This design was run with modified .lib files in place of the original ASAP7 PDK's. Gate delays, capacitances and power were changed (see the excerpt below), so these are not the results of the original ASAP7. The PDK's .lef, .gds and wire RC files are unchanged.

**config.mk**
```make
export PLATFORM = asap7
export DESIGN_NAME = button_mmio
export DESIGN_NICKNAME = d
export VERILOG_FILES = /design/src/rtl/button_mmio.sv
export SDC_FILE = /design/constraint.sdc
export NUM_CORES = 1
export LEC_CHECK = 0
export BUFFER_PORTS_ARGS = -buffer_cell BUFx2_ASAP7_75t_R
export CORE_MARGIN = 1
export CORE_UTILIZATION = 56
export CORNER = TC
export DETAILED_ROUTE_END_ITERATION = 16
export PLACE_DENSITY = 0.88
export SLEW_MARGIN = 20
export SYNTH_ARGS = -nofsm -noshare
export SYNTH_HDL_FRONTEND = slang
export SYNTH_SLANG_ARGS = --single-unit
export TC_NLDM_LIB_FILES = /design/modified/asap7sc7p5t_AO_RVT_TT_nldm_211120.lib /design/modified/asap7sc7p5t_INVBUF_RVT_TT_nldm_220122.lib /design/modified/asap7sc7p5t_OA_RVT_TT_nldm_211120.lib /design/modified/asap7sc7p5t_SIMPLE_RVT_TT_nldm_211120.lib /design/modified/asap7sc7p5t_SEQ_RVT_TT_nldm_220123.lib
```
**constraint.sdc**
```tcl
# times in ps, capacitances in fF
create_clock -name clock -period 1090 [get_ports clock]
set_clock_uncertainty 5 [all_clocks]
set_input_delay 109 -clock clock [delete_from_list [all_inputs] [get_ports clock]]
set_output_delay 109 -clock clock [all_outputs]
set_load 2 [all_outputs]
```
**src/rtl/button_mmio.sv**
```systemverilog
// button_mmio: memory-mapped push-button peripheral between the processor
// data-memory port and RAM.
//
// Each of NUM_BTN channels runs a two-flop synchroniser and a debouncer. A
// debounced 0->1 transition is a press: it sets a sticky PRESS bit and bumps
// a saturating 16-bit press counter (once per edge, however many channels
// pressed on that edge).
//
// Register window (word addresses BASE_ADDR .. BASE_ADDR+3):
//   +0 LEVEL  debounced levels, read-only
//   +1 PRESS  sticky press flags, write-1-to-clear (a new press beats the clear)
//   +2 COUNT  saturating press counter, any write clears (the write beats a press)
//   +3 MASK   interrupt enables (only with BUTTON_MMIO_IRQ_EN, else reads 0)
// Accesses inside the window are served here and never reach RAM. All other
// addresses pass through unchanged.
//
// Build option: define BUTTON_MMIO_IRQ_EN to compile in the MASK register and
// the registered irq = |(PRESS & MASK). Without it, irq is tied to 0.
//
// Ports:
//   clock         system clock, rising edge
//   reset         asynchronous active-low reset
//   btn_raw       raw asynchronous buttons, 1 = pressed
//   address_dmem  processor word address
//   wren          processor write enable
//   data          processor write data
//   q_ram         RAM read data
//   q_dmem        read data to processor (combinational mux)
//   ram_wren      write enable forwarded to RAM
//   irq           level interrupt request

// One button channel: synchroniser, debounce counter, stable level.
// press is the combinational strobe for the edge on which the stable level
// is about to go 0->1, so the top can set PRESS on that same edge.
module button_mmio_chan #(
    parameter int DEBOUNCE_CYCLES = 16
) (
    input  logic clock,
    input  logic reset,
    input  logic btn_raw,
    output logic level,
    output logic press
);
    localparam int            CW       = $clog2(DEBOUNCE_CYCLES) + 1;
    localparam logic [CW-1:0] CNT_LAST = CW'(DEBOUNCE_CYCLES - 1);

    logic [1:0]    sync_ff;
    logic [CW-1:0] cnt;
    logic          stable;
    logic          sync;
    logic          accept;

    assign sync   = sync_ff[1];
    // The synchronised input has disagreed with stable for DEBOUNCE_CYCLES
    // consecutive edges (counting this one): take the new level now.
    assign accept = (sync != stable) && (cnt == CNT_LAST);

    always_ff @(posedge clock or negedge reset) begin
        if (!reset) begin
            sync_ff <= '0;
            cnt     <= '0;
            stable  <= 1'b0;
        end else begin
            sync_ff <= {sync_ff[0], btn_raw};
            if (sync == stable) begin
                cnt <= '0;
            end else if (accept) begin
                stable <= sync;
                cnt    <= '0;
            end else begin
                cnt <= cnt + 1'b1;
            end
        end
    end

    assign level = stable;
    assign press = accept & sync;
endmodule

module button_mmio #(
    parameter int          NUM_BTN         = 4,
    parameter int          DEBOUNCE_CYCLES = 16,
    parameter logic [31:0] BASE_ADDR       = 32'd1000
) (
    input  logic               clock,
    input  logic               reset,
    input  logic [NUM_BTN-1:0] btn_raw,
    input  logic [31:0]        address_dmem,
    input  logic               wren,
    input  logic [31:0]        data,
    input  logic [31:0]        q_ram,
    output logic [31:0]        q_dmem,
    output logic               ram_wren,
    output logic               irq
);
    typedef struct packed {
        logic       hit;
        logic [1:0] offset;
        logic       wr;
    } bus_req_t;

    bus_req_t           req;
    logic [31:0]        rel_addr;
    logic [NUM_BTN-1:0] level;
    logic [NUM_BTN-1:0] press_evt;
    logic [NUM_BTN-1:0] wdata_btn;
    logic [NUM_BTN-1:0] press_q;
    logic [NUM_BTN-1:0] press_nxt;
    logic [15:0]        count_q;
    logic [15:0]        count_nxt;
    logic               wr_press;
    logic               wr_count;
    logic               wr_mask;
    logic [31:0]        mask_rd;
    logic [31:0]        reg_rd;
    logic               unused_data;

    // Unsigned offset from the base: addresses below BASE_ADDR wrap to large
    // values, so a single compare covers both ends of the window.
    assign rel_addr = address_dmem - BASE_ADDR;

    always_comb begin
        req.hit    = (rel_addr < 32'd4);
        req.offset = rel_addr[1:0];
        req.wr     = wren & req.hit;
    end

    assign ram_wren  = wren & ~req.hit;
    assign wdata_btn = data[NUM_BTN-1:0];
    assign wr_press  = req.wr && (req.offset == 2'd1);
    assign wr_count  = req.wr && (req.offset == 2'd2);
    assign wr_mask   = req.wr && (req.offset == 2'd3);
    // Write data above NUM_BTN is dropped by design.
    assign unused_data = ^data;

    for (genvar i = 0; i < NUM_BTN; i++) begin : g_chan
        button_mmio_chan #(
            .DEBOUNCE_CYCLES(DEBOUNCE_CYCLES)
        ) u_chan (
            .clock  (clock),
            .reset  (reset),
            .btn_raw(btn_raw[i]),
            .level  (level[i]),
            .press  (press_evt[i])
        );
    end

    always_comb begin
        // Clear first, then OR in new presses so a press beats the W1C.
        press_nxt = press_q;
        if (wr_press) press_nxt = press_nxt & ~wdata_btn;
        press_nxt = press_nxt | press_evt;

        // A write beats a same-edge increment.
        count_nxt = count_q;
        if (wr_count) begin
            count_nxt = '0;
        end else if ((|press_evt) && (count_q != 16'hFFFF)) begin
            count_nxt = count_q + 16'd1;
        end
    end

    always_ff @(posedge clock or negedge reset) begin
        if (!reset) begin
            press_q <= '0;
            count_q <= '0;
        end else begin
            press_q <= press_nxt;
            count_q <= count_nxt;
        end
    end

`ifdef BUTTON_MMIO_IRQ_EN
    logic [NUM_BTN-1:0] mask_q;
    logic [NUM_BTN-1:0] mask_nxt;
    logic               irq_q;

    assign mask_nxt = wr_mask ? wdata_btn : mask_q;

    // Built from the next-state values so irq matches PRESS/MASK as they
    // stand after every edge.
    always_ff @(posedge clock or negedge reset) begin
        if (!reset) begin
            mask_q <= '0;
            irq_q  <= 1'b0;
        end else begin
            mask_q <= mask_nxt;
            irq_q  <= |(press_nxt & mask_nxt);
        end
    end

    assign irq     = irq_q;
    assign mask_rd = 32'(mask_q);
`else
    logic unused_mask_wr;

    // Offset 3 is still decoded (kept off RAM) but has no storage.
    assign unused_mask_wr = wr_mask;
    assign irq            = 1'b0;
    assign mask_rd        = '0;
`endif

    always_comb begin
        reg_rd = '0;
        case (req.offset)
            2'd0:    reg_rd = 32'(level);
            2'd1:    reg_rd = 32'(press_q);
            2'd2:    reg_rd = 32'(count_q);
            default: reg_rd = mask_rd;
        endcase
        q_dmem = req.hit ? reg_rd : q_ram;
    end
endmodule
```
**asap7_excerpts/config.mk**
```make
# Excerpt of asap7/config.mk
# A value set with ?= is a default, which the design's own settings replace.
export DONT_USE_CELLS          = *x1p*_ASAP7* *xp*_ASAP7*
export DONT_USE_CELLS          += SDF* ICG*
export PLACE_DENSITY ?= 0.60
export MIN_ROUTING_LAYER       ?= M2
export MIN_CLK_ROUTING_LAYER   ?= M4
export MAX_ROUTING_LAYER       ?= M7
```
**asap7_excerpts/tech.lef**
```lef
# Excerpt of asap7/lef/asap7_tech_1x_201209.lef
LAYER M2
  TYPE ROUTING ;
  DIRECTION HORIZONTAL ;
  WIDTH 0.018 ;
  PITCH 0.045 0.036 ;
END M2
LAYER M3
  TYPE ROUTING ;
  DIRECTION VERTICAL ;
  PITCH 0.036 ;
  WIDTH 0.018 ;
END M3
LAYER M4
  TYPE ROUTING ;
  DIRECTION HORIZONTAL ;
  PITCH 0.048 ;
  WIDTH 0.024 ;
END M4
LAYER M5
  TYPE ROUTING ;
  DIRECTION VERTICAL ;
  PITCH 0.048 ;
  WIDTH 0.024 ;
END M5
LAYER M6
  TYPE ROUTING ;
  DIRECTION HORIZONTAL ;
  PITCH 0.064 ;
  WIDTH 0.032 ;
END M6
LAYER M7
  TYPE ROUTING ;
  DIRECTION VERTICAL ;
  PITCH 0.064 ;
  WIDTH 0.032 ;
  TYPE ROUTING ;
  DIRECTION VERTICAL ;
END M7
# Excerpt of asap7/lef/asap7sc7p5t_28_R_1x_220121a.lef
SITE asap7sc7p5t
  CLASS CORE ;
  SIZE 0.054 BY 0.270 ;
END asap7sc7p5t
```
**asap7_excerpts/setRC.tcl**
```tcl
# Excerpt of asap7/setRC.tcl
# Resistance in kohm and capacitance in fF, per um of wire. Final timing uses extracted values instead.
set_layer_rc -layer M2 -resistance 4.62311E-02 -capacitance 1.84542E-01
set_layer_rc -layer M3 -resistance 3.63251E-02 -capacitance 1.53955E-01
set_layer_rc -layer M4 -resistance 2.03083E-02 -capacitance 1.89434E-01
set_layer_rc -layer M5 -resistance 1.93005E-02 -capacitance 1.71593E-01
set_layer_rc -layer M6 -resistance 1.18619E-02 -capacitance 1.76146E-01
set_layer_rc -layer M7 -resistance 1.25311E-02 -capacitance 1.47030E-01
set_wire_rc -signal -resistance 3.23151E-02 -capacitance 1.73323E-01
set_wire_rc -clock -resistance 5.13971E-02 -capacitance 1.44549E-01
```
**asap7_excerpts/modified/cells.lib**
```liberty
/* Modified .lib (not the original ASAP7 values) */
/* Excerpt of the modified library that the flow read. It holds, for a selection of cell families,
   the type with the most total area after synthesis of the first run. Some cells of the worst setup
   path after layout of the first run are included. Delay tables are given for some arcs of that
   path, cut to the rows and columns near its slews and loads. The other tables are samples, cut to
   their first index points. All files have the units and conditions of the first. Everything else
   is left out. */
/* /design/modified/asap7sc7p5t_AO_RVT_TT_nldm_211120.lib (modified) */
library (asap7sc7p5t_AO_RVT_TT_nldm_211120) {
  delay_model : table_lookup;
  capacitive_load_unit (1,ff);
  leakage_power_unit : "1pW";
  time_unit : "1ps";
  voltage_unit : "1V";
  nom_voltage : 0.7;
  lu_table_template (delay_template_7x7_x1) {
    variable_1 : input_net_transition;
    variable_2 : total_output_net_capacitance;
  }
  cell (AO21x1_ASAP7_75t_R) {
    area : 0.08748;
    leakage_power () {
      value : 78.8665;
    }
    pin (Y) {
      direction : output;
      function : "(A1 * A2) + (B)";
      max_capacitance : 46.08;
      timing () {
        related_pin : "A1";
        timing_sense : positive_unate;
        timing_type : combinational;
        cell_rise (delay_template_7x7_x1) {
          index_1 ("5, 10");
          index_2 ("0.72, 1.44, 2.88");
          values ( \
            "21.3722, 25.567, 33.1894", \
            "22.7923, 26.9851, 34.6005" \
          );
        }
      }
    }
    pin (A1) {
      direction : input;
      capacitance : 0.522663;
    }
    pin (A2) {
      direction : input;
      capacitance : 0.535819;
    }
    pin (B) {
      direction : input;
      capacitance : 0.536493;
    }
  }
}
/* /design/modified/asap7sc7p5t_INVBUF_RVT_TT_nldm_220122.lib (modified) */
library (asap7sc7p5t_INVBUF_RVT_TT_nldm_211120) {
  lu_table_template (delay_template_7x7_x1) {
    variable_1 : input_net_transition;
    variable_2 : total_output_net_capacitance;
  }
  cell (BUFx2_ASAP7_75t_R) {
    area : 0.0729;
    leakage_power () {
      value : 98.2267;
    }
    pin (Y) {
      direction : output;
      function : "A";
      max_capacitance : 92.16;
      timing () {
        related_pin : "A";
        timing_sense : positive_unate;
        timing_type : combinational;
        cell_fall (delay_template_7x7_x1) {
          index_1 ("5, 10, 20, 40, 80");
          index_2 ("1.44, 2.88, 5.76");
          values ( \
            "18.469, 21.5177, 26.7805", \
            "20.1543, 23.2247, 28.4881", \
            "23.8343, 26.8191, 32.0155", \
            "30.2713, 33.4216, 38.7057", \
            "39.1506, 42.5447, 48.1008" \
          );
        }
      }
    }
    pin (A) {
      direction : input;
      capacitance : 0.448794;
    }
  }
  cell (INVx1_ASAP7_75t_R) {
    area : 0.04374;
    leakage_power () {
      value : 30.1837;
    }
    pin (Y) {
      direction : output;
      function : "!A";
      max_capacitance : 46.08;
      timing () {
        related_pin : "A";
        timing_sense : negative_unate;
        timing_type : combinational;
        cell_rise (delay_template_7x7_x1) {
          index_1 ("5, 10, 20");
          index_2 ("0.72, 1.44");
          values ( \
            "8.35765, 11.9079", \
            "10.5262, 14.0552", \
            "14.0278, 18.475" \
          );
        }
      }
    }
    pin (A) {
      direction : input;
      capacitance : 0.502142;
    }
  }
}
/* /design/modified/asap7sc7p5t_OA_RVT_TT_nldm_211120.lib (modified) */
library (asap7sc7p5t_OA_RVT_TT_nldm_211120) {
  lu_table_template (delay_template_7x7_x1) {
    variable_1 : input_net_transition;
    variable_2 : total_output_net_capacitance;
  }
  power_lut_template (power_template_7x7_x1) {
    variable_1 : input_transition_time;
    variable_2 : total_output_net_capacitance;
  }
  cell (OA31x2_ASAP7_75t_R) {
    area : 0.2187;
    pin (Y) {
      direction : output;
      function : "(A1 * B1) + (A2 * B1) + (A3 * B1)";
      max_capacitance : 92.16;
      timing () {
        related_pin : "A2";
        timing_sense : positive_unate;
        timing_type : combinational;
        cell_fall (delay_template_7x7_x1) {
          index_1 ("40, 80");
          index_2 ("1.44, 2.88");
          values ( \
            "41.4287, 46.0652", \
            "49.3879, 54.2758" \
          );
        }
      }
    }
    pin (A1) {
      direction : input;
      capacitance : 0.952296;
    }
    pin (A2) {
      direction : input;
      capacitance : 0.957222;
    }
    pin (A3) {
      direction : input;
      capacitance : 1.14873;
    }
    pin (B1) {
      direction : input;
      capacitance : 0.541944;
    }
  }
  cell (OAI21x1_ASAP7_75t_R) {
    area : 0.11664;
    leakage_power () {
      value : 113.469;
    }
    pin (Y) {
      direction : output;
      function : "(!A1 * !A2) + (!B)";
      max_capacitance : 46.08;
      timing () {
        related_pin : "A2";
        timing_sense : negative_unate;
        timing_type : combinational;
        cell_fall (delay_template_7x7_x1) {
          index_1 ("80, 160, 320");
          index_2 ("0.72, 1.44, 2.88");
          values ( \
            "23.2736, 28.2733, 36.5089", \
            "29.4698, 36.1417, 47.3784", \
            "36.6874, 45.8992, 61.1508" \
          );
        }
      }
      internal_power () {
        related_pin : "B";
        when : "(!A1 * A2)";
        rise_power (power_template_7x7_x1) {
          index_1 ("5, 10, 20");
          index_2 ("0.72, 1.44, 2.88");
          values ( \
            "0.302614, 0.305865, 0.311087", \
            "0.2938, 0.299686, 0.301826", \
            "0.289969, 0.291689, 0.298476" \
          );
        }
      }
    }
    pin (A1) {
      direction : input;
      capacitance : 1.20139;
    }
    pin (A2) {
      direction : input;
      capacitance : 1.0287;
    }
    pin (B) {
      direction : input;
      capacitance : 1.35075;
    }
  }
}
/* /design/modified/asap7sc7p5t_SIMPLE_RVT_TT_nldm_211120.lib (modified) */
library (asap7sc7p5t_SIMPLE_RVT_TT_nldm_211120) {
  lu_table_template (delay_template_7x7_x1) {
    variable_1 : input_net_transition;
    variable_2 : total_output_net_capacitance;
  }
  power_lut_template (power_template_7x7_x1) {
    variable_1 : input_transition_time;
    variable_2 : total_output_net_capacitance;
  }
  cell (AND2x2_ASAP7_75t_R) {
    area : 0.08748;
    leakage_power () {
      value : 101.854;
    }
    pin (Y) {
      direction : output;
      function : "(A * B)";
      max_capacitance : 92.16;
      timing () {
        related_pin : "A";
        timing_sense : positive_unate;
        timing_type : combinational;
        cell_rise (delay_template_7x7_x1) {
          index_1 ("5, 10, 20");
          index_2 ("1.44, 2.88");
          values ( \
            "18.6405, 22.0778", \
            "19.8025, 23.2294", \
            "22.017, 25.4381" \
          );
        }
      }
      internal_power () {
        related_pin : "B";
        rise_power (power_template_7x7_x1) {
          index_1 ("5, 10, 20");
          index_2 ("1.44, 2.88, 5.76");
          values ( \
            "0.127821, 0.133608, 0.139533", \
            "0.125352, 0.131075, 0.137136", \
            "0.120905, 0.124226, 0.129512" \
          );
        }
      }
    }
    pin (A) {
      direction : input;
      capacitance : 0.425327;
    }
    pin (B) {
      direction : input;
      capacitance : 0.463163;
    }
  }
  cell (NAND2x1_ASAP7_75t_R) {
    area : 0.08748;
    leakage_power () {
      value : 72.076;
    }
    pin (Y) {
      direction : output;
      function : "(!A) + (!B)";
      max_capacitance : 46.08;
      timing () {
        related_pin : "A";
        timing_sense : negative_unate;
        timing_type : combinational;
        cell_rise (delay_template_7x7_x1) {
          index_1 ("5, 10");
          index_2 ("0.72, 1.44, 2.88");
          values ( \
            "8.92431, 11.4735, 16.4456", \
            "10.3995, 13.0324, 17.9879" \
          );
        }
      }
    }
    pin (A) {
      direction : input;
      capacitance : 0.901067;
    }
    pin (B) {
      direction : input;
      capacitance : 0.901201;
    }
  }
  cell (NOR3x1_ASAP7_75t_R) {
    area : 0.16038;
    leakage_power () {
      value : 42.1587;
    }
    pin (Y) {
      direction : output;
      function : "(!A * !B * !C)";
      max_capacitance : 46.08;
      timing () {
        related_pin : "B";
        timing_sense : negative_unate;
        timing_type : combinational;
        cell_rise (delay_template_7x7_x1) {
          index_1 ("80, 160");
          index_2 ("11.52, 23.04");
          values ( \
            "83.3277, 134.355", \
            "102.861, 157.91" \
          );
        }
      }
    }
    pin (A) {
      direction : input;
      capacitance : 1.36847;
    }
    pin (B) {
      direction : input;
      capacitance : 1.32934;
    }
    pin (C) {
      direction : input;
      capacitance : 1.28461;
    }
  }
  cell (OR3x1_ASAP7_75t_R) {
    area : 0.08748;
    pin (Y) {
      direction : output;
      function : "(A) + (B) + (C)";
      max_capacitance : 46.08;
      timing () {
        related_pin : "C";
        timing_sense : positive_unate;
        timing_type : combinational;
        cell_fall (delay_template_7x7_x1) {
          index_1 ("40, 80");
          index_2 ("2.88, 5.76");
          values ( \
            "57.7775, 71.1246", \
            "65.1119, 78.691" \
          );
        }
      }
    }
    pin (A) {
      direction : input;
      capacitance : 0.467292;
    }
    pin (B) {
      direction : input;
      capacitance : 0.436919;
    }
    pin (C) {
      direction : input;
      capacitance : 0.437145;
    }
  }
  cell (OR4x1_ASAP7_75t_R) {
    area : 0.10206;
    pin (Y) {
      direction : output;
      function : "(A) + (B) + (C) + (D)";
      max_capacitance : 46.08;
      timing () {
        related_pin : "C";
        timing_sense : positive_unate;
        timing_type : combinational;
        cell_fall (delay_template_7x7_x1) {
          index_1 ("5, 10, 20, 40");
          index_2 ("11.52, 23.04");
          values ( \
            "100.599, 149.634", \
            "101.961, 150.999", \
            "104.609, 153.65", \
            "109.61, 158.599" \
          );
        }
      }
    }
    pin (A) {
      direction : input;
      capacitance : 0.470978;
    }
    pin (B) {
      direction : input;
      capacitance : 0.435965;
    }
    pin (C) {
      direction : input;
      capacitance : 0.432744;
    }
    pin (D) {
      direction : input;
      capacitance : 0.448113;
    }
  }
  cell (OR5x1_ASAP7_75t_R) {
    area : 0.11664;
    leakage_power () {
      value : 66.067;
    }
    pin (Y) {
      direction : output;
      function : "(A) + (B) + (C) + (D) + (E)";
      max_capacitance : 46.08;
      timing () {
        related_pin : "E";
        timing_sense : positive_unate;
        timing_type : combinational;
        cell_fall (delay_template_7x7_x1) {
          index_1 ("5, 10");
          index_2 ("0.72, 1.44, 2.88");
          values ( \
            "59.0567, 64.9815, 74.3987", \
            "60.4891, 66.3663, 75.838" \
          );
        }
      }
    }
    pin (A) {
      direction : input;
      capacitance : 0.408162;
    }
    pin (B) {
      direction : input;
      capacitance : 0.371037;
    }
    pin (C) {
      direction : input;
      capacitance : 0.369725;
    }
    pin (D) {
      direction : input;
      capacitance : 0.370222;
    }
    pin (E) {
      direction : input;
      capacitance : 0.399696;
    }
  }
  cell (TIEHIx1_ASAP7_75t_R) {
    area : 0.04374;
    leakage_power () {
      value : 0.666393;
    }
    pin (H) {
      direction : output;
      function : "1";
    }
  }
  cell (XOR2x2_ASAP7_75t_R) {
    area : 0.16038;
    leakage_power () {
      value : 112.469;
    }
    pin (Y) {
      direction : output;
      function : "(A * !B) + (!A * B)";
      max_capacitance : 92.16;
      timing () {
        related_pin : "A";
        timing_sense : positive_unate;
        timing_type : combinational;
        when : "!B";
        cell_rise (delay_template_7x7_x1) {
          index_1 ("5, 10");
          index_2 ("1.44, 2.88, 5.76");
          values ( \
            "30.2365, 35.3645, 44.153", \
            "31.8199, 36.9444, 45.7327" \
          );
        }
      }
    }
    pin (A) {
      direction : input;
      capacitance : 1.12342;
    }
    pin (B) {
      direction : input;
      capacitance : 1.18588;
    }
  }
}
/* /design/modified/asap7sc7p5t_SEQ_RVT_TT_nldm_220123.lib (modified) */
library (asap7sc7p5t_SEQ_RVT_TT_nldm_220123) {
  lu_table_template (delay_template_7x7) {
    variable_1 : input_net_transition;
    variable_2 : total_output_net_capacitance;
  }
  power_lut_template (passive_power_template_7x1) {
    variable_1 : input_transition_time;
  }
  cell (DFFASRHQNx1_ASAP7_75t_R) {
    area : 0.37908;
    leakage_power () {
      value : 222.187;
    }
    pin (QN) {
      direction : output;
      function : "IQN";
      max_capacitance : 46.08;
      timing () {
        related_pin : "CLK";
        timing_sense : non_unate;
        timing_type : rising_edge;
        cell_rise (delay_template_7x7) {
          index_1 ("5, 10");
          index_2 ("0.72, 1.44, 2.88");
          values ( \
            "47.1831, 51.9548, 59.8015", \
            "48.7698, 53.54, 61.392" \
          );
        }
      }
    }
    pin (CLK) {
      direction : input;
      capacitance : 0.370319;
      internal_power () {
        when : "(!D * !RESETN * !SETN * !QN)";
        rise_power (passive_power_template_7x1) {
          index_1 ("5, 10, 20");
          values ( \
            "0.245653, 0.242979, 0.23849" \
          );
        }
      }
    }
    pin (D) {
      direction : input;
      capacitance : 0.449343;
    }
    pin (RESETN) {
      direction : input;
      capacitance : 0.591832;
    }
    pin (SETN) {
      direction : input;
      capacitance : 0.86356;
    }
    ff (IQN,IQNN) {
      clear : "!SETN";
      clocked_on : "CLK";
      next_state : "!D";
      preset : "!RESETN";
    }
  }
}
```
The following results are with the modified .lib, not the original.
After elaboration in Yosys (flattened, before gate mapping). Cells that the tools add are included.

Output and inout port bits: 34. Input bits: 103. Register bits: 52. Word-level logic and storage cells: 77.

Multiplexer cells: 13. Bitwise logic cells: 14. $add $sub $neg: 6. Equality and inequality tests: 15. Order comparisons: 1. Reductions and logical operators: 14.

Operators with widths (number): 16-bit case mux with 3 select lines (1); 5-bit 2-to-1 mux (8); 32-bit by 3-bit less-than comparator with 1-bit output, second input constant (1); 16-bit 2-to-1 mux (2); 32-bit 2-to-1 mux (1); 32-bit by 10-bit subtractor with 32-bit output, second input constant (1); 5-bit by 1-bit adder with 5-bit output, second input constant (4); 5-bit by 4-bit equality test with 1-bit output, second input constant (4); 16-bit by 1-bit adder with 16-bit output, second input constant (1); 16-bit inequality test, second input constant (1); 2-bit AND reduction (4); 1-bit logical AND (7); 1-bit bitwise AND (6); 1-bit inverter (5); 4-bit bitwise AND (1); 1-bit equality test (4); 4-bit 2-to-1 mux (1); 1-bit inequality test (4); 4-bit inverter (1); 4-bit OR (1); 4-bit OR reduction (1); 2-bit by 1-bit equality test with 1-bit output, second input constant (1); 2-bit equality test, second input constant (1); 2-bit logical NOT (1); 2-bit nonzero test (1).

Logic depth before layout (Yosys ltp). Gate-level depths: netlist of the first run.

Depth after elaboration: 7. Depth in mapped cells: 9. Depth with buffers taken out: 6.

By module. Synthesis of the first run repeated with hierarchy kept, for this count alone.

Cells, all modules: 386. Area total of the unflattened synthesis: 52.546 sq um.

Modules (own cells, without submodules): button_mmio (cells each 274, sequential area each 7.582 sq um, area each 33.476 sq um, instances 1); button_mmio_chan (cells each 28, sequential area each 3.033 sq um, area each 4.768 sq um, instances 4).

Worst setup path after synthesis of the first run. No wires, ideal clock.

Kind: input to output. From: input address_dmem[15]. To: output q_dmem[13]. Required time: 976.0 ps. Arrival: 466.8 ps. Setup slack: 509.2 ps. Buffers on the path: 2. Cell stages on the path: 8. Cell sequence: OR5x1 AO211x2 OR4x1 AO33x2 BUFx6f BUFx2 OR5x1 OAI21x1.

Word-level cells in the longest chain between the ends: 3.

RTL lines: from (decl) (RTL line 88) `input logic [31:0] address_dmem,`; 32-bit by 10-bit subtractor with 32-bit output (RTL line 120) `assign rel_addr = address_dmem - BASE_ADDR;`; 32-bit by 3-bit less-than comparator with 1-bit output (RTL line 123) `req.hit = (rel_addr < 32'd4);`; 32-bit 2-to-1 mux (RTL line 211) `q_dmem = req.hit ? reg_rd : q_ram;`; to (decl) (RTL line 92) `output logic [31:0] q_dmem,`.

No other way between the ends.

Final worst setup path of the first run.
From: input address_dmem[22]. To: output q_dmem[11].

The elaborated chain is that of the path after synthesis.

Use of the excerpt's cells after synthesis of the first run.
Cells by type: DFFASRHQNx1 (number 52, total area 19.712 sq um); OAI21x1 (number 29, total area 3.383 sq um); AND2x2 (number 33, total area 2.887 sq um); INVx1 (number 58, total area 2.537 sq um); OR5x1 (number 19, total area 2.216 sq um); OR4x1 (number 21, total area 2.143 sq um); NAND2x1 (number 19, total area 1.662 sq um); OR3x1 (number 18, total area 1.575 sq um); XOR2x2 (number 8, total area 1.283 sq um); BUFx2 (number 16, total area 1.166 sq um); AO21x1 (number 10, total area 0.875 sq um); NOR3x1 (number 5, total area 0.802 sq um); OA31x2 (number 2, total area 0.437 sq um); TIEHIx1 (number 1, total area 0.044 sq um); types not in the excerpt (21) (number 81, total area 8.865 sq um); total (number 372, total area 49.587 sq um).

Cell delays on the worst setup path of the routed design of the first run. Loads are pin plus wire capacitance. Wire resistance can move a delay away from a plain table lookup.

Kind: input to output. Input arrival: 109.0 ps.

Arcs: BUFx2 (arc A->Y, edge in and out fall->fall, input wire delay 0.0 ps, input slew 0.1 ps, output load 0.50 fF, arc delay 14.8 ps, arrival at the output 123.9 ps); OR5x1 (arc E->Y, edge in and out fall->fall, input wire delay 0.0 ps, input slew 6.5 ps, output load 2.72 fF, arc delay 73.6 ps, arrival at the output 197.5 ps); OR3x1 (arc C->Y, edge in and out fall->fall, input wire delay 0.4 ps, input slew 40.5 ps, output load 3.58 fF, arc delay 61.0 ps, arrival at the output 258.9 ps); OA31x2 (arc A2->Y, edge in and out fall->fall, input wire delay 0.2 ps, input slew 41.6 ps, output load 0.56 fF, arc delay 38.9 ps, arrival at the output 298.0 ps); OR4x1 (arc C->Y, edge in and out fall->fall, input wire delay 0.0 ps, input slew 13.3 ps, output load 11.88 fF, arc delay 101.6 ps, arrival at the output 399.6 ps); NOR3x1 (arc B->Y, edge in and out fall->rise, input wire delay 5.4 ps, input slew 122.9 ps, output load 18.05 fF, arc delay 121.6 ps, arrival at the output 526.6 ps); OAI21x1 (arc A2->Y, edge in and out rise->fall, input wire delay 5.6 ps, input slew 207.2 ps, output load 0.79 fF, arc delay 32.3 ps, arrival at the output 564.5 ps); BUFx2 (arc A->Y, edge in and out fall->fall, input wire delay 0.1 ps, input slew 43.9 ps, output load 2.18 fF, arc delay 32.7 ps, arrival at the output 597.3 ps).

Arrival: 597.5 ps. Required time: 976.0 ps. Setup slack: 378.5 ps.

The following results are with the modified .lib, not the original.
==> metrics.csv, run 1 <==
metric;value;unit
outcome;finished clean;
io_buffers;107;
finalCriticalPeriod;711.5;ps
wl_per_cell;1.657;um
synthCells;372;
clk_path_buf_depth;2;
die_h;11.41;um
hpwl;786.7;um
dp_cells;578;
crit_path_frequent_cell;BUFx2;
final_max_slew_viol_count;0;
drt_iter0_drc;124;
clock.fmax;1406;MHz
fin_setup_tns;0;ps
root_buffer;BUFx2;
postRouteAntennaNets;0;
ys_async_sr_fraction;100.0;%
cp_cell_sequence;BUFx2 -> OR5x1 -> OR3x1 -> OA31x2 -> OR4x1 -> NOR3x1 -> OAI21x1 -> BUFx2;
critical_path.max_fanout;19;
setup_slack;378.5;ps
cpMaxStageDelayCell;NOR3x1;
power_density;1146;mW/mm2
grt_pass1_vias;3731;
num_rows;34;
start_kind;input port;
hp-class;reg -> reg;
wl;971;um
relSlewSlack;35.26;%
die-area;130.2;um2
grt_pass1_wl;1.623;mm
clkTransAtPathRegs;42;ps
crit_arrival;597;ps
grt_overflow;0;
coreArea;85.76;um2
ys_types;35;
peakVddDrop;0.4518;mV
end_kind;output pin;
post-route-period-util;65.27;%
stdcell_count;586;
layout-drive-gt1-share;37.45;%
initial_core_util;57.82;%
synth_seq_cells;52;
yosys_warnings;1;
ys.flop_type;DFFASRHQNx1;
drc;0;
ios;137;
maxCapViolations;0;
tightest_slew;207.2;ps
layout.nets;620;
cts_buffers;5;
area_growth_syn_to_layout;22.20;%
first_pass_iters;4;
clkLatencyLatePin;54;ps
clock-sinks;52;
avgSynthCellArea;0.1333;um2
vias;3835;
grt_start_max_net_pins;53;
power_leakage;0.03025;uW
cts_setup_buffers;0;
holdBufCountCts;0;
pre_cts_slack;384.2;ps
die_w;11.41;um
netlist_area;49.59;um2
cts_resized;0;
cts_tree;done;
setup_viol;0;
hold_viol_final;0;
worstSetupPathType;in -> out;
gp_congestion;0.5559;
track_usage;8.987;%
cpPeakStageDelay;122;ps
antenna_cells;0;
cts_max_level;2;
synth-seq-area-share;39.75;%
fillers;454;
vias_per_cell;6.544;
cp.required;976;ps
rsz0062_at_grt;no;
-- power breakdown --
group / internal [uW] / switching (uW)
Clock: 3.53 / 15.5
Combinational: 6.64 / 8.83
Sequential: 32.8 / 2.02
Total: 43.0 / 26.4
-- registers in the layout (all words and copies together) (netlist names) --
name and count:
press_q 4, g_chan.u_chan.sync_ff 8, g_chan.u_chan.cnt 20, count_q 16, g_chan.u_chan.level 4
-- per-stage QoR --
step                hold slack, ps  utilization, %  cell area, um2  power [uW]
floorplan                    38.77               -           51.82       45.73
global placement             39.16           69.93           59.97       51.12
detailed placement           39.53           69.93           59.97       51.54
CTS                          37.36           70.66           60.59       69.67
global route                 36.52           70.66           60.59       72.54
finish                       36.84           70.66           60.59       69.44
-- final timing paths --
kind / from / endpoint / slack [ps] / depth (start not counted)
worst min register to register: g_chan[2].u_chan.sync_ff[0] / g_chan[2].u_chan.sync_ff[1] / 37 / 1
worst min-delay path: g_chan[2].u_chan.sync_ff[0] / g_chan[2].u_chan.sync_ff[1] / 37 / 1
worst max register to register: count_q[0] / count_q[4] / 659 / 6
max in group asynchronous: reset / g_chan[0].u_chan.sync_ff[0] / 958 / 1
min in group asynchronous: reset / count_q[7] / 82 / 1
worst max-delay path: address_dmem[22] / q_dmem[11] / 379 / 8
-- placed cells by master, fill, tap and decap left out, types with 2 or more instances in the layout --
cell type,n
BUFx2,113
INVx1,58
DFFASRHQNx1,52
TIEHIx1,52
AND2x2,33
OAI21x1,29
AND3x1,21
OR4x1,21
NAND2x1,19
OR5x1,19
OR3x1,18
AO21x1,10
XOR2x2,8
NOR2x1,8
OR2x2,7
OA21x2,6
OA22x2,6
AND3x2,6
NOR3x1,5
AND5x1,4
XNOR2x2,4
AND2x4,4
OA31x2,2
AOI21x1,2
-- critical path, delay by kind of cell --
kind                   cells  cell delay, ps
AOI/OAI and AO/OA          2              71
buffers and inverters      2              48
and+or+nand+nor            4             358
-- synthesized netlist by cell type, types with 2 or more instances --
cell / n / share of area (%)
INVx1: 58 / 5.1
DFFASRHQNx1: 52 / 40
AND2x2: 33 / 5.8
OAI21x1: 29 / 6.8
AND3x1: 21 / 3.7
OR4x1: 21 / 4.3
NAND2x1: 19 / 3.4
OR5x1: 19 / 4.5
OR3x1: 18 / 3.2
BUFx2: 16 / 2.4
AO21x1: 10 / 1.8
NOR2x1: 8 / 1.4
XOR2x2: 8 / 2.6
OR2x2: 7 / 1.2
AND3x2: 6 / 1.2
OA21x2: 6 / 1.2
OA22x2: 6 / 1.8
NOR3x1: 5 / 1.6
AND2x4: 4 / 1.2
AND5x1: 4 / 0.94
XNOR2x2: 4 / 1.3
AOI21x1: 2 / 0.47
BUFx3: 2 / 0.35
BUFx6f: 2 / 0.59
OA31x2: 2 / 0.88
-- cell families (layout without fill, tap and decap cells) --
family	Yosys count	in the layout	synth area share, %
and+or+nand+nor	166	166	32.67
DFF	52	52	39.75
other	2	53	0.1764
AOI/OAI and AO/OA	62	62	15.11
xor gates and xnor gates	12	12	3.881
buffers and inverters	78	173	8.409
-- cell type report --
class | count | area (um2) | area share, %
Clock buffer | 6 | 0.4374 | 0.7218
Clock inverter | 2 | 0.1895 | 0.3128
Inverter | 58 | 2.537 | 4.187
Multi-Input combinational cell | 240 | 25.62 | 42.28
Sequential cell | 52 | 19.71 | 32.53
Tap cell | 68 | 1.983 | 3.272
Tie cell | 53 | 2.318 | 3.826
Timing Repair Buffer | 107 | 7.800 | 12.87
-- metal layers --
metal | track usage [%] | wire length [um] | vias up
M1 | - | - | 1516
M2 | 20.76 | 361 | 2026
M3 | 17.39 | 462 | 256
M4 | 2.885 | 106 | 37
M5 | 3.172 | 41 | 0
M6 | 0 | 0 | 0
M7 | 0 | 0 | -
No activity file was read; power rests on OpenSTA's default activity.
==> inputs of run 2 (changes only) <==
--- a/config.mk
+++ b/config.mk
@@ -5,12 +5,13 @@
 export SDC_FILE = /design/constraint.sdc
 export NUM_CORES = 1
 export LEC_CHECK = 0
+export ABC_AREA = 1
 export BUFFER_PORTS_ARGS = -buffer_cell BUFx2_ASAP7_75t_R
 export CORE_MARGIN = 1
-export CORE_UTILIZATION = 56
+export CORE_UTILIZATION = 55
 export CORNER = TC
 export DETAILED_ROUTE_END_ITERATION = 16
-export PLACE_DENSITY = 0.88
+export PLACE_DENSITY = 0.83
 export SLEW_MARGIN = 20
 export SYNTH_ARGS = -nofsm -noshare
 export SYNTH_HDL_FRONTEND = slang
==> constraint.sdc (replaced) <==
# times in ps, capacitances in fF
create_clock -name clock -period 660 [get_ports clock]
set_clock_uncertainty 5 [all_clocks]
set_input_delay 66 -clock clock [delete_from_list [all_inputs] [get_ports clock]]
set_output_delay 66 -clock clock [all_outputs]
set_load 2 [all_outputs]
The following results are with the modified .lib, not the original.
==> metrics.csv, run 2 <==
metric;value;unit;change
vias_per_cell;5.879;;-10%
coreArea;113.7;um2;+33%
final_max_slew_viol_count;0;;unchanged
post-route-period-util;76.16;%;
cts_max_level;2;;unchanged
fin_setup_tns;0;ps;unchanged
p_total;126.2;uW;+82%
synth_common_cells;NAND2x1, INVx1, DFFASRHQNx1, NOR2x1, NAND3x1;;
comb_power_share;26.2;%;+3.9 points
hold_viol_final;0;;unchanged
layout-drive-gt1-share;28.57;%;-8.9 points
tightest_slew;194.0;ps;-13.15 ps
swShare;37.54;%;-0.47 points
intPower;78.77;uW;+83%
grt_pass1_wl;1.867;mm;+15%
worstSetupPathType;in -> out;;
largest-register;g_chan.u_chan.cnt;;
largest_registers;g_chan.u_chan.cnt (20), count_q (16), g_chan.u_chan.sync_ff (8);;
postRouteAntennaNets;0;;unchanged
start_kind;input port;;
maxCapViolations;0;;unchanged
drc;0;;unchanged
ys.flop_type;DFFASRHQNx1;;
cp.required;589;ps;-387 ps
netlist_area;64.82;um2;+31%
layout.cells.most_common;NAND2x1;;
path_buf_inv;4;;+2
yosysMostFrequentCell;NAND2x1;;
cpMaxStageDelayCell;INVx8;;
fillers;598;;+32%
cts_setup_buffers;0;;unchanged
crit_path_frequent_cell;NAND2x1;;
cp_cell_sequence;BUFx2 -> NOR2x1 -> NAND2x1 -> NOR2x1 -> NAND3x1 -> NOR2x1 -> NAND2x1 -> NAND2x1 -> NAND2x1 -> NAND3x1 -> NOR2x2 -> INVx8 -> NAND2x1 -> OAI21x1 -> INVx1 -> BUFx2;;
layout.nets;795;;+28%
peakVddDrop;1.007;mV;+120%
outcome;finished clean;;
initial_core_util;57.00;%;-0.82 points
ys_types;34;;-2.9%
cp-startpoint;address_dmem[21];;
gp_congestion;0.5417;;-2.6%
wl;1.119;mm;+15%
cts_tree;done;;
end_kind;output pin;;
rr_startpoint;count_q[0];;
largest_reg_flops;20;;unchanged
holdBufCountCts;0;;unchanged
wl_per_cell;1.451;um;-12%
seq_power_share;45.8;%;-4.4 points
hpwl;950.5;um;+21%
grt_start_max_net_pins;53;;unchanged
cpPeakStageDelay;38;ps;-84 ps
drt_iter0_drc;78;;-37%
crit_end;q_dmem[2];;
clock.fmax;1989;MHz;
num_rows;39;;+15%
yosys-top-cells-area;DFFASRHQNx1, NAND2x1, NAND3x1;;
relSlewSlack;39.37;%;+4.1 points
io_buffers;107;;unchanged
clock-sinks;52;;unchanged
track_usage;8.300;%;-0.69 points
cts_buffers;5;;unchanged
setup_viol;0;;unchanged
crit_cells;16;;+8
ios;137;;unchanged
ff2ff_setup_slack;240;ps;-419 ps
rsz0062_at_grt;no;;
postPlaceCellArea;75.76;um2;+26%
die-area;165.3;um2;+27%
die_h;12.86;um;+13%
power_leakage;0.03750;uW;+24%
regArea;19.71;um2;unchanged
vias;4533;;+18%
cts_resized;0;;unchanged
cp_top_family;simple AND/OR/NAND/NOR gates;;
yosys_warnings;1;;unchanged
r2r-end;count_q[11];;
crit_arrival;432;ps;-166 ps
root_buffer;BUFx4;;
synth-seq-area-share;30.41;%;-9.3 points
antenna_cells;0;;unchanged
grt_overflow;0;;unchanged
worst_r2r_path_depth;14;;+8
power_switching;47.36;uW;+79%
ys_async_sr_fraction;100.0;%;unchanged
pwr-share-clk;28.0;%;+0.5 points
avgSynthCellArea;0.1209;um2;-9.3%
hp-class;in -> reg;;
finalCriticalPeriod;502.6;ps;
critical_path.max_fanout;46;;+27
area_growth_syn_to_layout;18.20;%;
clkTransAtPathRegs;25;ps;-17 ps
synth_seq_cells;52;;unchanged
die_w;12.86;um;+13%
grt_pass1_vias;4421;;+18%
netlist.area_leader.share;30.41;%;-9.3 points
power_density;1647;mW/mm2;+44%
synth_top_cell_by_area;DFFASRHQNx1;;
clkLatencyLatePin;56;ps;about the same
first_pass_iters;4;;unchanged
clk_path_buf_depth;2;;unchanged
synthCells;536;;+44%
multi_input_area;38.55;um2;+50%
layout_common_cells;NAND2x1, BUFx2, INVx1, DFFASRHQNx1, TIEHIx1;;
fin_area;76.62;um2;+26%
==> run 2: worst min path at each step <==
stage / from / end / slack (ps) / cells past startpoint
floorplan: g_chan[0].u_chan.sync_ff[0] / g_chan[0].u_chan.sync_ff[1] / 39 / 1
global placement: g_chan[3].u_chan.sync_ff[0] / g_chan[3].u_chan.sync_ff[1] / 39 / 1
detailed placement: g_chan[1].u_chan.sync_ff[0] / g_chan[1].u_chan.sync_ff[1] / 39 / 1
CTS: btn_raw[1] / g_chan[1].u_chan.sync_ff[0] / 3 / 1
global route: btn_raw[1] / g_chan[1].u_chan.sync_ff[0] / 0.8 / 1
finish: btn_raw[3] / g_chan[3].u_chan.sync_ff[0] / 4 / 1
==> run 2: cells by family (layout without fill, tap and decap cells) <==
logic type	Yosys count	after routing	synth area share (%)
and+or+nand+nor	316	316	50.25
buffers and inverters	119	225	9.987
DFF	52	52	30.41
AOI/OAI and AO/OA	31	31	5.263
xor gates and xnor gates	16	16	3.959
other	2	53	0.1350
==> run 2: cell type report <==
class | count | share of cell area, %
clock buffer | 7 | 1.028
clock inverter | 1 | 0.09515
inverter | 110 | 6.660
multi-input combinational | 363 | 50.31
sequential | 52 | 25.73
tap | 78 | 2.969
tie | 53 | 3.026
timing repair buffer | 107 | 10.18
==> run 2: metal layers <==
layer | wire, um | up-vias | GRT usage, %
M7 | 0 | - | 0
M6 | 0 | 0 | 0
M1 | - | 1881 | -
M3 | 554 | 228 | 17.73
M4 | 113 | 51 | 2.054
M2 | 404 | 2373 | 18.50
M5 | 48 | 0 | 2.046
==> run 2: metrics by stage <==
stage                     utilization (%)  hold WS, ps  setup slack [ps]  cells
after CTS                           67.37        3.283             164.4    771
after global placement              66.62        38.92             169.8    763
after global routing                67.37       0.8468             130.9    771
after detailed placement            66.62        39.37             164.7    763
after floorplan                         -        38.77             253.9    587
final                               67.37        3.990             157.4    771
==> run 2: power groups by stage <==
stage	Sequential, uW	Combinational (uW)	Clock (uW)
finish	57.8	33.1	35.3
global route	57.9	35.4	38.1
CTS	57.8	33.3	35.7
detailed placement	59.6	33.2	0
global placement	59.5	32.6	0
floorplan	59.4	21.0	0
==> inputs of run 3 (changes only) <==
==> constraint.sdc (replaced) <==
# times in ps, capacitances in fF
create_clock -name clock -period 490 [get_ports clock]
set_clock_uncertainty 5 [all_clocks]
set_input_delay 49 -clock clock [delete_from_list [all_inputs] [get_ports clock]]
set_output_delay 49 -clock clock [all_outputs]
set_load 2 [all_outputs]
The following results are with the modified .lib, not the original.
==> metrics.csv, run 3 (synthesis gave the netlist of run 2 again) <==
metric;value;unit;change
cts_max_level;2;;unchanged
outcome;finished clean;;
hpwl;958.1;um;+0.80%
crit_arrival;406;ps;-25 ps
seq_power_share;44.8;%;-1.0 points
crit_path_frequent_cell;NAND2x1;;
clkLatencyLatePin;57;ps;about the same
coreArea;113.7;um2;unchanged
power_density;2236;mW/mm2;+36%
area_growth_syn_to_layout;19.77;%;
clk_path_buf_depth;2;;unchanged
critical_path.max_fanout;23;;-50%
cts_setup_buffers;0;;unchanged
layout-drive-gt1-share;29.59;%;+1.0 points
grt_pass1_vias;4496;;+1.7%
power_leakage;0.03816;uW;+1.8%
worstSetupPathType;in -> out;;
final_max_slew_viol_count;0;;unchanged
die-area;165.3;um2;unchanged
drt_iter0_drc;86;;+10%
grt_start_max_net_pins;53;;unchanged
intPower;106.7;uW;+35%
vias;4535;;+0.044%
setup_viol;0;;unchanged
maxCapViolations;0;;unchanged
grt_pass1_wl;1.887;mm;+1.1%
utilization;68.27;%;+0.90 points
fin_area;77.64;um2;+1.3%
root_buffer;BUFx4;;
wl;1.143;mm;+2.1%
hold_viol_final;0;;unchanged
cpPeakStageDelay;39;ps;about the same
clock.fmax;2173;MHz;
postPlaceCellArea;75.85;um2;+0.12%
pwr-share-clk;29.1;%;+1.1 points
die_w;12.86;um;unchanged
post-route-period-util;93.91;%;
cts_tree;done;;
end_kind;output pin;;
finalCriticalPeriod;460.1;ps;
grt_overflow;0;;unchanged
clkTransAtPathRegs;26;ps;about the same
largest_reg_flops;20;;unchanged
num_rows;39;;unchanged
cts_buffers;5;;unchanged
cts_resized;0;;unchanged
stdcell_count;781;;+1.3%
io_buffers;107;;unchanged
gp_congestion;0.5427;;+0.18%
initial_core_util;57.00;%;unchanged
hp-class;in -> reg;;
comb_power_share;26.1;%;about the same
power_switching;66.90;uW;+41%
peakVddDrop;1.176;mV;+17%
postRouteAntennaNets;0;;unchanged
cp.required;436;ps;-153 ps
vias_per_cell;5.807;;-1.2%
start_kind;input port;;
largest_registers;g_chan.u_chan.cnt (20), count_q (16), g_chan.u_chan.sync_ff (8);;
layout.cells.most_common;NAND2x1;;
clock-sinks;52;;unchanged
first_pass_iters;4;;unchanged
fin_hold_ws;7.295;ps;+3.305 ps
dp_cells;764;;+0.13%
fin_setup_tns;0;ps;unchanged
die_h;12.86;um;unchanged
cpMaxStageDelayCell;NOR2x2;;
fillers;592;;-1.0%
tightest_slew;184.6;ps;-9.437 ps
antenna_cells;0;;unchanged
drc;0;;unchanged
layout.nets;805;;+1.3%
cp_cell_sequence;BUFx2 -> NOR2x1 -> NAND2x1 -> NOR2x1 -> NAND3x1 -> NOR2x1 -> NAND2x1 -> NAND2x1 -> NAND2x1 -> NAND3x1 -> NOR2x2 -> INVx8 -> NAND2x1 -> OAI21x1 -> INVx1 -> BUFx2;;
rsz0062_at_grt;no;;
swShare;38.53;%;+0.99 points
ios;137;;unchanged
wl_per_cell;1.464;um;+0.84%
relSlewSlack;42.32;%;+2.9 points
largest-register;g_chan.u_chan.cnt;;
track_usage;8.426;%;+0.13 points
layout_common_cells;NAND2x1, BUFx2, INVx1, DFFASRHQNx1, TIEHIx1;;
==> run 3: metrics by stage <==
step | power, uW | setup WS [ps]
finish | 173.6 | 29.86
global route | 181.8 | 10.61
CTS | 175.4 | 27.13
detailed placement | 125.0 | 27.75
global placement | 124.1 | 33.99
floorplan | 108.3 | 117.9
==> run 3: final timing paths <==
kind	slack, ps	to	cells after the start	start
worst max-delay path	30	q_dmem[2]	16	address_dmem[18]
worst min-delay path	7	press_q[2]	4	data[2]
worst max register to register	68	count_q[9]	14	count_q[0]
worst min register to register	38	g_chan[2].u_chan.sync_ff[1]	1	g_chan[2].u_chan.sync_ff[0]
max in group asynchronous	422	count_q[1]	1	reset
min in group asynchronous	24	g_chan[2].u_chan.sync_ff[0]	1	reset
==> run 3: layout make-up <==
class                           instances  area (um2)  area share [%]
Multi-Input combinational cell        363       38.55           49.65
Timing Repair inverter                  1     0.08748          0.1127
Inverter                              110       5.103           6.573
Clock buffer                            6      0.7144          0.9202
Clock inverter                          2      0.4082          0.5258
Sequential cell                        52       19.71           25.39
Timing Repair Buffer                  116       8.471           10.91
Tap cell                               78       2.274           2.930
Tie cell                               53       2.318           2.986
==> run 3: power by group through the flow <==
stage | combinational [uW] | sequential, uW | clock [uW]
2_1_floorplan | 28.2 | 80.0 | 0
4_1_cts | 45.2 | 77.8 | 52.4
6_report | 45.2 | 77.8 | 50.6
3_5_place_dp | 44.8 | 80.2 | 0
3_3_place_gp | 44.0 | 80.1 | 0
5_1_grt | 48.5 | 77.9 | 55.4
==> run 3: per-layer routing <==
layer,up-vias,wire length [um],GRT usage (%)
M1,1901,-,-
M2,2353,410,18.68
M3,230,560,17.67
M4,51,121,2.247
M5,0,51,2.445
M6,0,0,0
M7,-,0,0
==> run 3: critical path, delay by kind of cell <==
family | cells | cell delay (ps)
AND/OR/NAND/NOR | 11 | 238
AO/OA/AOI/OAI | 1 | 16
buffers and inverters | 4 | 90
==> run 3: what timing repair did <==
| item | CTS | global route |
|---|---|---|
| setup endpoints to repair | 0 | 1 |
| endpoints found under the hold margin | 4 | 4 |
| hold buffers | 4 | 4 |
